<file path="src/rtl/serial_adder.sv">
// Digit-serial adder: adds two WIDTH-bit operands DIGIT bits per clock with a start/busy/done handshake.
// Define SERIAL_ADDER_SUB_EN to add the sub port and a - b support (a + ~b + 1).
module serial_adder #(
    parameter int WIDTH = 32,
    parameter int DIGIT = 4
) (
    input  logic             clk,
    input  logic             rst_n,
    input  logic             start,
    input  logic [WIDTH-1:0] a,
    input  logic [WIDTH-1:0] b,
`ifdef SERIAL_ADDER_SUB_EN
    input  logic             sub,
`endif
    output logic             busy,
    output logic             done,
    output logic [WIDTH-1:0] sum,
    output logic             c_out,
    output logic             overflow
);

    localparam int N  = WIDTH / DIGIT;
    localparam int CW = (N > 1) ? $clog2(N) : 1;
    localparam logic [CW-1:0] LAST_CNT = CW'(N - 1);

    typedef enum logic [1:0] {IDLE, RUN, DONE} state_t;

    state_t           state_q, state_d;
    logic [WIDTH-1:0] a_q, a_d;
    logic [WIDTH-1:0] b_q, b_d;
    logic [WIDTH-1:0] res_q, res_d;
    logic [WIDTH-1:0] sum_q, sum_d;
    logic [CW-1:0]    cnt_q, cnt_d;
    logic             carry_q, carry_d;
    logic             a_msb_q, a_msb_d;
    logic             b_msb_q, b_msb_d;
    logic             c_out_q, c_out_d;
    logic             ovf_q, ovf_d;

    logic             sub_eff;
    logic [WIDTH-1:0] b_eff;
    logic [DIGIT:0]   digit_full;
    logic [WIDTH-1:0] digit_top;

`ifdef SERIAL_ADDER_SUB_EN
    assign sub_eff = sub;
`else
    assign sub_eff = 1'b0;
`endif

    assign b_eff = sub_eff ? ~b : b;

    // One digit of the ripple: low digits of both shift registers plus the carry flop.
    assign digit_full = {1'b0, a_q[DIGIT-1:0]} + {1'b0, b_q[DIGIT-1:0]} + {{DIGIT{1'b0}}, carry_q};
    assign digit_top  = WIDTH'(digit_full[DIGIT-1:0]) << (WIDTH - DIGIT);

    always_comb begin
        // NOTE: every _d gets its hold value first so no path through the case infers a latch.
        state_d = state_q;
        a_d     = a_q;
        b_d     = b_q;
        res_d   = res_q;
        sum_d   = sum_q;
        cnt_d   = cnt_q;
        carry_d = carry_q;
        a_msb_d = a_msb_q;
        b_msb_d = b_msb_q;
        c_out_d = c_out_q;
        ovf_d   = ovf_q;

        case (state_q)
            IDLE, DONE: begin
                state_d = IDLE;
                if (start) begin
                    state_d = RUN;
                    a_d     = a;
                    b_d     = b_eff;
                    carry_d = sub_eff;
                    a_msb_d = a[WIDTH-1];
                    b_msb_d = b_eff[WIDTH-1];
                    cnt_d   = '0;
                    res_d   = '0;
                end
            end

            RUN: begin
                a_d     = a_q >> DIGIT;
                b_d     = b_q >> DIGIT;
                carry_d = digit_full[DIGIT];
                res_d   = (res_q >> DIGIT) | digit_top;
                cnt_d   = cnt_q + CW'(1);
                // Published outputs move only here, so partial sums never appear on sum.
                if (cnt_q == LAST_CNT) begin
                    state_d = DONE;
                    sum_d   = res_d;
                    c_out_d = digit_full[DIGIT];
                    ovf_d   = (a_msb_q == b_msb_q) && (res_d[WIDTH-1] != a_msb_q);
                end
            end

            default: state_d = IDLE;
        endcase
    end

    always_ff @(posedge clk) begin
        // NOTE: non-blocking assignments so every flop samples the pre-edge value of its peers.
        if (!rst_n) begin
            state_q <= IDLE;
            a_q     <= '0;
            b_q     <= '0;
            res_q   <= '0;
            sum_q   <= '0;
            cnt_q   <= '0;
            carry_q <= 1'b0;
            a_msb_q <= 1'b0;
            b_msb_q <= 1'b0;
            c_out_q <= 1'b0;
            ovf_q   <= 1'b0;
        end else begin
            state_q <= state_d;
            a_q     <= a_d;
            b_q     <= b_d;
            res_q   <= res_d;
            sum_q   <= sum_d;
            cnt_q   <= cnt_d;
            carry_q <= carry_d;
            a_msb_q <= a_msb_d;
            b_msb_q <= b_msb_d;
            c_out_q <= c_out_d;
            ovf_q   <= ovf_d;
        end
    end

    assign busy     = (state_q == RUN);
    assign done     = (state_q == DONE);
    assign sum      = sum_q;
    assign c_out    = c_out_q;
    assign overflow = ovf_q;

endmodule

</file>
<file path="config.mk">
export PLATFORM = ihp-sg13g2
export DESIGN_NAME = serial_adder
export DESIGN_NICKNAME = d
export VERILOG_FILES = /design/src/rtl/serial_adder.sv
export SDC_FILE = /design/constraint.sdc
export NUM_CORES = 1
export LEC_CHECK = 0
export BUFFER_PORTS_ARGS = -buffer_cell sg13g2_buf_2
export CAP_MARGIN = 20
export CORE_MARGIN = 18
export CORE_UTILIZATION = 40
export DETAILED_ROUTE_END_ITERATION = 16
export HOLD_SLACK_MARGIN = 0.05
export PLACE_DENSITY = 0.7
export SYNTH_ARGS = -nofsm -noshare
export SYNTH_HDL_FRONTEND = slang
export SYNTH_SLANG_ARGS = --single-unit
export TNS_END_PERCENT = 100
</file>
<file path="constraint.sdc">
create_clock -name clk -period 1.5 [get_ports clk]
set_input_delay 0.45 -clock clk [delete_from_list [all_inputs] [get_ports clk]]
set_output_delay 0.45 -clock clk [all_outputs]
set_load 0.01 [all_outputs]
</file>
==> flow_metrics.env, run 1 <==
export IMPL_run_status="finished, violations left"
export IMPL_violations="max-fanout violations"
export IMPL_ant_nets=0
export IMPL_ctsHoldBuffers=0
export IMPL_finalCriticalPeriod_ns=1.40
export IMPL_yosysWarnings=1
export IMPL_ir_drop_mv=8.70
export IMPL_hold_slack_ns=0.276
export IMPL_finalHoldViolCount=0
export IMPL_ff2ff_setup_slack_ns=0.20
export IMPL_area_delta_synth_final_pct=32.2
export IMPL_grt_pass1_vias=5380
export IMPL_p_leak_nw=946
export IMPL_reg2reg_from="carry_q$_SDFFE_PN0P_"
export IMPL_ioPinCount=103
export IMPL_final_area_mm2=0.0156
export IMPL_fin_crit_sh_pct=93.3
export IMPL_dr_total_vias=5061
export IMPL_worstPathCellList="nand2b_2 -> inv_4 -> buf_4 -> buf_2"
export IMPL_critPathMaxStageDelay_ns=0.17
export IMPL_drive_gt1_share_pct=18.6
export IMPL_tns_ns=0
export IMPL_drt_first_pass_iters=4
export IMPL_power_density_mw_per_mm2=651
export IMPL_path_class="register to output pin"
export IMPL_gp_congestion=0.474
export IMPL_grt_overflow=0
export IMPL_crit_path_end="busy"
export IMPL_root_buffer="buf_8"
export IMPL_wl_per_cell_um=21.5
export IMPL_cts_buffers=49
export IMPL_crit_path_end_kind="output pin"
export IMPL_dpl_hpwl_um=16200
export IMPL_routed_top_layer="Metal4"
export IMPL_syn_area_mm2=0.0118
export IMPL_drt_iter0_drc=175
export IMPL_port_buffers=102
export IMPL_critPathRequiredTime_ns=1.05
export IMPL_fp_dieW_um=207
export IMPL_fanout_violations=1
export IMPL_setup_viol=0
export IMPL_cp_start_kind="register"
export IMPL_start_util_pct=40.5
export IMPL_grt_pass1_wl_um=33700
export IMPL_route_detailed_drc=0
export IMPL_ys_seq_area_share_pct=55.8
export IMPL_grt_max_degree=17
export IMPL_slew_viol_final=0
export IMPL_max_freq_mhz=714
export IMPL_tightest_slew_ns=0.205
export IMPL_dr_wl_metal3_um=8970
export IMPL_finalWirelength_um=21500
export IMPL_path_max_fanout=7
export IMPL_clkLatencyLatePin_ns=0.37
export IMPL_die_h_um=207
export IMPL_synth_cell_types=25
export IMPL_syn_avg_cell_area_um2=17.6
export IMPL_dieArea_mm2=0.0431
export IMPL_clk_path_buf_depth=3
export IMPL_n_tap_cell=0
export IMPL_fin_skew_ns=0.00622
export IMPL_insertedDiodeCount=0
export IMPL_core_area_mm2=0.0291
export IMPL_place_area_mm2=0.0140
export IMPL_arrival_ns=0.95
export IMPL_wl_metal4_um=202
export IMPL_clock_sinks=134
export IMPL_rsz0062_at_grt="no"
export IMPL_synthCells=670
export IMPL_grtUsageTotal_pct=6.78
export IMPL_drv_cap=0
export IMPL_cts_tree="built"
export IMPL_rows=45
export IMPL_detail_route_vias_per_cell=5.06
export IMPL_path_clk_slew_ns=0.02
export IMPL_slowest_stage="dfrbpq_1"
export IMPL_hold_path_class="input pin to register"
export IMPL_ys_ff_latch=134
export IMPL_rr_worst_depth=6
export IMPL_layout_nets=1063
export IMPL_r2r_end="overflow$_SDFFE_PN0P_"
export IMPL_htree_levels=5
export IMPL_grt_antenna_before_repair=0
export IMPL_crit_start="state_q[1]$_SDFFE_PN0P_"
export IMPL_maxSlewHeadroom_pct=91.8
export IMPL_drt_metal2_wl_um=12300
metal layers:
layer	track usage (%)	up-vias
Metal1	-	2886
Metal2	17.3	2133
Metal3	10.5	42
Metal4	0	0
Metal5	0	-
cell type report:
cell class | count | area, µm²
fillers | 1619 | 13500
tie cells | 134 | 973
flip-flops and latches | 134 | 6560
repair buffers | 198 | 1790
inverters | 1 | 10.9
clock inverters | 6 | 32.7
multi-input cells | 478 | 4680
clock buffers | 49 | 1500
cell families (layout without fill, tap and decap cells):
kind of cell	after synthesis	after routing	share of synthesized area (%)
AO/OA/AOI/OAI	171	171	13.9
XOR/XNOR	8	8	0.987
buffers and inverters	57	254	4.40
flip-flops	134	134	55.8
multiplexers	35	35	5.43
other	1	134	0.0617
AND/OR/NAND/NOR	264	264	19.4
critical path, delay by kind of cell (launching register included):
family        cells  cell delay (ns)
buf+inv           3             0.28
flops             1             0.17
simple gates      1             0.13
flip-flops by register name, summed over array words and instances, names as in the netlist:
signal	count
sum	32
b_q	32
cnt_q	3
res_q	28
a_msb_q	1
a_q	32
overflow	1
b_msb_q	1
c_out	1
carry_q	1
state_q	2
Yosys cell counts (all sizes together):
cell type    n  area, µm²
a21oi       64        586
nand3        3       27.2
a21o         1       14.5
xnor2        7        102
and2        96        871
buf         56        512
o21ai       67        608
inv          1       5.44
xor2         1       14.5
dfrbpq     134       6560
a22oi       37        401
a221oi       2       29.0
or2          3       30.8
nand2b       1       9.07
tiehi        1       7.26
nor2b       96        871
nor2         4       29.0
mux2        35        639
nand2       61        443
worst min-delay path by stage:
stage                     slack, ns             startpoint  cells after the start                     to
final                          0.28                  b[29]                      3   b_q[29]$_SDFFE_PN0P_
after global placement         0.29   a_q[28]$_SDFFE_PN0P_                      2   a_q[28]$_SDFFE_PN0P_
after detailed placement       0.30  res_q[7]$_SDFFE_PN0P_                      2  res_q[7]$_SDFFE_PN0P_
after floorplan                0.28   a_q[28]$_SDFFE_PN0P_                      2   a_q[28]$_SDFFE_PN0P_
after global routing           0.27                  b[30]                      3   b_q[30]$_SDFFE_PN0P_
after CTS                      0.26                  b[29]                      3   b_q[29]$_SDFFE_PN0P_
layout by cell type, fill, tap and decap left out, types with 7 or more instances in the layout:
master	n
mux2_1	33
buf_16	16
a22oi_1	37
nand2_1	61
o21ai_1	67
xnor2_1	7
tiehi	134
a21oi_1	63
buf_1	69
buf_2	118
buf_8	39
and2_1	96
nor2b_1	96
dfrbpq_1	134
stage by stage:
stage / util (%) / std cells / power, mW / setup slack (ns)
6_report: 53.5 / 1000 / 10.1 / 0.100
5_1_grt: 53.5 / 1000 / 10.4 / 0.0199
4_1_cts: 53.5 / 1000 / 10.2 / 0.0362
3_5_place_dp: 48.2 / 944 / 5.69 / 0.0629
3_3_place_gp: 48.2 / 944 / 5.68 / 0.109
2_1_floorplan: - / 803 / 5.47 / 0.280
timing repair:
action                     in CTS  in global routing
resized for setup               2                  1
setup endpoints to repair       1                  1
setup buffers                   1                  0
power breakdown:
part           switching [mW]  internal [mW]
combinational           0.323          0.291
sequential             0.0471           4.99
clock                    1.30           3.17
Power figures use the tool's default switching activity.
==> run 2: changes to the inputs <==
--- a/config.mk
+++ b/config.mk
@@ -5,13 +5,14 @@
 export SDC_FILE = /design/constraint.sdc
 export NUM_CORES = 1
 export LEC_CHECK = 0
+export ABC_AREA = 1
 export BUFFER_PORTS_ARGS = -buffer_cell sg13g2_buf_2
 export CAP_MARGIN = 20
 export CORE_MARGIN = 18
 export CORE_UTILIZATION = 40
 export DETAILED_ROUTE_END_ITERATION = 16
 export HOLD_SLACK_MARGIN = 0.05
-export PLACE_DENSITY = 0.7
+export PLACE_DENSITY = 0.71
 export SYNTH_ARGS = -nofsm -noshare
 export SYNTH_HDL_FRONTEND = slang
 export SYNTH_SLANG_ARGS = --single-unit
==> flow_metrics.env, run 2 <==
export IMPL_run_status="finished, violations left"
export IMPL_violations="max-fanout violations"
export IMPL_fin_skew_ns=0.00803
export IMPL_p_total_mw=10.4
export IMPL_grt_overflow=0
export IMPL_htree_levels=5
export IMPL_slowest_stage="dfrbpq_1"
export IMPL_clkLatencyLatePin_ns=0.37
export IMPL_maxSlewHeadroom_pct=92.9
export IMPL_rsz0062_at_grt="no"
export IMPL_synth_cell_types=23
export IMPL_max_freq_mhz=714
export IMPL_critPathRequiredTime_ns=1.05
export IMPL_clk_path_buf_depth=3
export IMPL_synth_most_common_cell="dfrbpq_1"
export IMPL_fp_dieW_um=202
export IMPL_slew_viol_final=0
export IMPL_top_usage_layer="Metal2"
export IMPL_dominantRegCellSynth="dfrbpq_1"
export IMPL_synth_common_cells="dfrbpq_1 (134), nor3_1 (108), nor2_1 (90), o21ai_1 (89), inv_1 (38)"
export IMPL_setup_viol=0
export IMPL_ys_ff_latch=134
export IMPL_syn_avg_cell_area_um2=16.9
export IMPL_placed_cells=925
export IMPL_grt_util_metal3_pct=11.1
export IMPL_hold_path_class="register to register"
export IMPL_synth_top_area_share_pct=59.7
export IMPL_core_area_mm2=0.0268
export IMPL_start_util_pct=41.0
export IMPL_drv_cap=0
export IMPL_layout_cells_non_filler=980
export IMPL_netlist_top_cells_area="dfrbpq_1 (60%), nor3_1 (8.9%), o21ai_1 (7.3%)"
export IMPL_wl_per_cell_um=22.6
export IMPL_cp_common_cell="buf_2"
export IMPL_port_buffers=102
export IMPL_path_clk_slew_ns=0.02
export IMPL_hold_slack_ns=0.286
export IMPL_detail_route_vias_per_cell=5.28
export IMPL_crit_path_end_kind="output pin"
export IMPL_finalWirelength_um=22100
export IMPL_path_class="register to output pin"
export IMPL_finalHoldViolCount=0
export IMPL_grt_max_degree=17
export IMPL_dieArea_mm2=0.0407
export IMPL_grt_pass1_wl_um=34900
export IMPL_rows=43
export IMPL_fanout_violations=1
export IMPL_layout_nets=1043
export IMPL_metal2_usage_pct=19.1
export IMPL_grtUsageTotal_pct=7.38
export IMPL_syn_area_mm2=0.0110
export IMPL_gp_congestion=0.510
export IMPL_yosysTopAreaCell="dfrbpq_1"
export IMPL_drt_first_pass_iters=4
export IMPL_path_max_fanout=4
export IMPL_root_buffer="buf_8"
export IMPL_cts_tree="built"
export IMPL_arrival_ns=0.95
export IMPL_cts_buffers=49
export IMPL_ctsHoldBuffers=0
export IMPL_path_delay_family="buffers and inverters"
export IMPL_pre_cts_ws_ns=0.104
export IMPL_grt_antenna_before_repair=0
export IMPL_tightest_slew_ns=0.179
export IMPL_grt_pass1_vias=5427
export IMPL_area_delta_synth_final_pct=33.4
export IMPL_drt_iter0_drc=282
export IMPL_ant_nets=0
export IMPL_route_detailed_drc=0
export IMPL_ys_seq_area_share_pct=59.7
export IMPL_nFillCells=1492
export IMPL_insertedDiodeCount=0
export IMPL_tns_ns=0
export IMPL_p_leak_nw=847
export IMPL_worstPathCellList="inv_2 -> nor2_2 -> buf_2 -> buf_2"
export IMPL_synthCells=652
export IMPL_dr_total_vias=5173
export IMPL_dpl_hpwl_um=17200
export IMPL_finalCriticalPeriod_ns=1.40
export IMPL_critPathMaxStageDelay_ns=0.19
export IMPL_yosysWarnings=1
export IMPL_clock_sinks=134
export IMPL_ioPinCount=103
export IMPL_cp_start_kind="register"
export IMPL_finalWorstSetupSlack_ns=0.100
export IMPL_metal4_usage_pct=0.260
export IMPL_cp_buffers_inverters=3
export IMPL_die_h_um=202
export IMPL_layout_common_cells="dfrbpq_1 (134), tiehi (134), buf_2 (115), nor3_1 (108), nor2_1 (90)"
export IMPL_ir_drop_mv=13.2
export IMPL_drive_gt1_share_pct=18.2
export IMPL_fin_crit_sh_pct=93.3
export IMPL_power_density_mw_per_mm2=707
export IMPL_n_tap_cell=0
==> run 2: power breakdown <==
part | switching, mW | internal (mW) | total (mW)
clock network | 1.29 | 3.17 | 4.45
registers | 0.0852 | 5.13 | 5.22
logic | 0.445 | 0.266 | 0.711
total | 1.82 | 8.56 | 10.4
==> run 2: path summary, 6_finish.rpt <==
kind                                         startpoint                     to  slack, ns  cells after the start
worst max-delay path            state_q[0]$_SDFFE_PN0P_                   busy       0.10                      4
worst min-delay path              res_q[7]$_SDFFE_PN0P_    sum[3]$_SDFFE_PN0P_       0.29                      2
worst max register to register  state_q[0]$_SDFFE_PN0P_  res_q[4]$_SDFFE_PN0P_       0.17                      8
worst min register to register    res_q[7]$_SDFFE_PN0P_    sum[3]$_SDFFE_PN0P_       0.29                      2
==> run 2: per-stage QoR <==
| stage | util [%] | cell area (µm²) |
|---|---|---|
| after floorplan | - | 12000 |
| after CTS | 54.7 | 14700 |
| after global routing | 54.7 | 14700 |
| after global placement | 49.0 | 13100 |
| final | 54.7 | 14700 |
| after detailed placement | 49.0 | 13100 |
==> run 2: cell type report <==
class                           instances  area (µm²)  share of cell area [%]
Multi-Input combinational cell        421        3720                    25.4
Sequential cell                       134        6560                    44.7
Tie cell                              134         973                    6.63
Clock inverter                          6        32.7                   0.223
Timing Repair Buffer                  193        1630                    11.1
Inverter                               43         254                    1.73
Clock buffer                           49        1500                    10.2
==> run 2: cell families (layout without fill, tap and decap cells) <==
| kind of cell | after synthesis | in the layout | synth area share (%) |
|---|---|---|---|
| and+or+nand+nor | 273 | 273 | 20.6 |
| AOI/OAI and AO/OA | 141 | 141 | 12.3 |
| DFF | 134 | 134 | 59.7 |
| buffers and inverters | 96 | 291 | 6.40 |
| xor gates and xnor gates | 7 | 7 | 0.924 |
| other | 1 | 134 | 0.0660 |
==> run 2: timing repair <==
action / 4_1_cts / 5_1_grt
setup endpoints to repair: 0 / 1
setup buffers: 0 / 0
gates resized for setup: 0 / 1
==> run 2: worst reg2reg max path: cells and delay by family, from the launching register on <==
kind	cells	stage delay [ns]
DFF	1	0.19
AOI/OAI and AO/OA	1	0.11
buffers and inverters	5	0.73
and+or+nand+nor	2	0.17
==> run 2: routing by layer <==
metal / vias to the layer above / wire, µm
Metal5: - / 0
Metal4: 0 / 674
Metal3: 93 / 9260
Metal1: 2861 / -
Metal2: 2219 / 12200
==> run 3: changes to the inputs <==
--- a/config.mk
+++ b/config.mk
@@ -13,6 +13,7 @@
 export DETAILED_ROUTE_END_ITERATION = 16
 export HOLD_SLACK_MARGIN = 0.05
 export PLACE_DENSITY = 0.71
+export REMOVE_ABC_BUFFERS = 1
 export SYNTH_ARGS = -nofsm -noshare
 export SYNTH_HDL_FRONTEND = slang
 export SYNTH_SLANG_ARGS = --single-unit
==> flow_metrics.env, run 3 (synthesis gave the netlist of run 2 again) <==
export IMPL_dpl_hpwl_um=16800
export IMPL_htree_levels=5
export IMPL_wl_per_cell_um=22.7
export IMPL_min_from="a[29]"
export IMPL_layout_nets=1041
export IMPL_gp_congestion=0.519
export IMPL_dr_total_vias=5184
export IMPL_place_area_mm2=0.0131
export IMPL_cts_buffers=49
export IMPL_clock_sinks=134
export IMPL_grt_pass1_vias=5496
export IMPL_path_max_fanout=7
export IMPL_detail_route_vias_per_cell=5.30
export IMPL_rr_worst_depth=9
export IMPL_min_to="a_q[29]$_SDFFE_PN0P_"
export IMPL_arrival_ns=1.62
export IMPL_drv_cap=0
export IMPL_fin_util_pct=54.7
export IMPL_area_delta_synth_final_pct=33.4
export IMPL_hold_slack_ns=0.287
export IMPL_ctsHoldBuffers=0
export IMPL_path_clk_slew_ns=0.02
export IMPL_layout_common_cells="dfrbpq_1 (134), tiehi (134), buf_2 (113), nor3_1 (108), nor2_1 (90)"
export IMPL_root_buffer="buf_8"
export IMPL_finalWirelength_um=22200
export IMPL_reg2reg_from="state_q[0]$_SDFFE_PN0P_"
export IMPL_cp_start_kind="register"
export IMPL_grtUsageTotal_pct=7.42
export IMPL_clkLatencyLatePin_ns=0.37
export IMPL_fin_skew_ns=0.00781
export IMPL_drt_iter0_drc=262
export IMPL_drive_gt1_share_pct=18.2
export IMPL_critPathRequiredTime_ns=1.74
export IMPL_tightest_slew_ns=0.224
export IMPL_nFillCells=1494
export IMPL_final_area_mm2=0.0147
export IMPL_finalWorstSetupSlack_ns=0.115
export IMPL_grt_overflow=0
export IMPL_die_h_um=202
export IMPL_port_buffers=102
export IMPL_start_util_pct=41.0
export IMPL_run_status="finished, violations left"
export IMPL_finalHoldViolCount=0
export IMPL_path_class="register to register"
export IMPL_power_density_mw_per_mm2=709
export IMPL_r2r_end="a_q[12]$_SDFFE_PN0P_"
export IMPL_finalCriticalPeriod_ns=1.38
export IMPL_insertedDiodeCount=0
export IMPL_rsz0062_at_grt="no"
export IMPL_setup_viol=0
export IMPL_dieArea_mm2=0.0407
export IMPL_drt_first_pass_iters=4
export IMPL_pre_cts_ws_ns=0.0706
export IMPL_hold_path_class="input pin to register"
export IMPL_max_freq_mhz=722
export IMPL_rows=43
export IMPL_route_detailed_drc=0
export IMPL_cts_tree="built"
export IMPL_ff2ff_setup_slack_ns=0.12
export IMPL_crit_path_end_kind="register"
export IMPL_fanout_violations=1
export IMPL_violations="max-fanout violations"
export IMPL_p_leak_nw=843
export IMPL_fp_dieW_um=202
export IMPL_ant_nets=0
export IMPL_clk_path_buf_depth=3
export IMPL_core_area_mm2=0.0268
export IMPL_ir_drop_mv=31.8
export IMPL_grt_antenna_before_repair=0
export IMPL_tns_ns=0
export IMPL_grt_max_degree=17
export IMPL_grt_pass1_wl_um=35200
export IMPL_slew_viol_final=0
export IMPL_ioPinCount=103
export IMPL_fin_crit_sh_pct=92.3
export IMPL_n_tap_cell=0
export IMPL_min_path_cells=3
export IMPL_maxSlewHeadroom_pct=91.1
[run 3: area by class of cell]
type | instances | area (µm²) | share of cell area (%)
clock buffers | 49 | 1500 | 10.3
multi-input cells | 421 | 3720 | 25.4
inverters | 43 | 258 | 1.76
clock inverters | 6 | 32.7 | 0.223
repair buffers | 191 | 1610 | 11.0
tie cells | 134 | 973 | 6.63
flip-flops and latches | 134 | 6560 | 44.8
[run 3: per-layer routing]
layer | vias to the layer above | GRT usage [%] | wire length, µm
Metal1 | 2845 | - | -
Metal5 | - | 0 | 14
Metal4 | 2 | 0.0433 | 249
Metal2 | 2267 | 18.7 | 12200
Metal3 | 70 | 11.7 | 9730
[run 3: timing repair]
item,4_1_cts,5_1_grt
endpoints found under the setup margin,1,22
setup buffers,2,3
gates resized for setup,1,2
pin swaps,1,1
hold endpoints to repair,0,0
[run 3: worst max path at each step]
stage                       startpoint              endpoint  slack [ns]
4_1_cts        state_q[0]$_SDFFE_PN0P_  sum[11]$_SDFFE_PN0P_        0.08
5_1_grt        state_q[0]$_SDFFE_PN0P_   a_q[8]$_SDFFE_PN0P_        0.01
3_3_place_gp                     start  a_q[21]$_SDFFE_PN0P_         0.1
6_report       state_q[0]$_SDFFE_PN0P_  a_q[12]$_SDFFE_PN0P_        0.12
2_1_floorplan                    start   a_q[0]$_SDFFE_PN0P_       -1.46
3_5_place_dp                     start  b_q[22]$_SDFFE_PN0P_        0.07
[run 3: stage by stage]
stage	std cells	power, mW
2_1_floorplan	732	5.63
3_3_place_gp	918	5.94
3_5_place_dp	918	5.95
4_1_cts	975	10.4
5_1_grt	978	10.7
6_report	978	10.4
[run 3: where the power goes]
group          internal (mW)  switching (mW)
registers               5.13          0.0836
logic                  0.266           0.453
clock network           3.17            1.30
[run 3: critical path, stage by stage, from the launching register on]
cell      delay, ns
dfrbpq_1       0.19
inv_2          0.04
nor2_2         0.07
buf_1          0.14
buf_2          0.16
buf_1          0.16
buf_1          0.18
buf_1          0.15
nor3_1         0.06
nor3_1         0.10
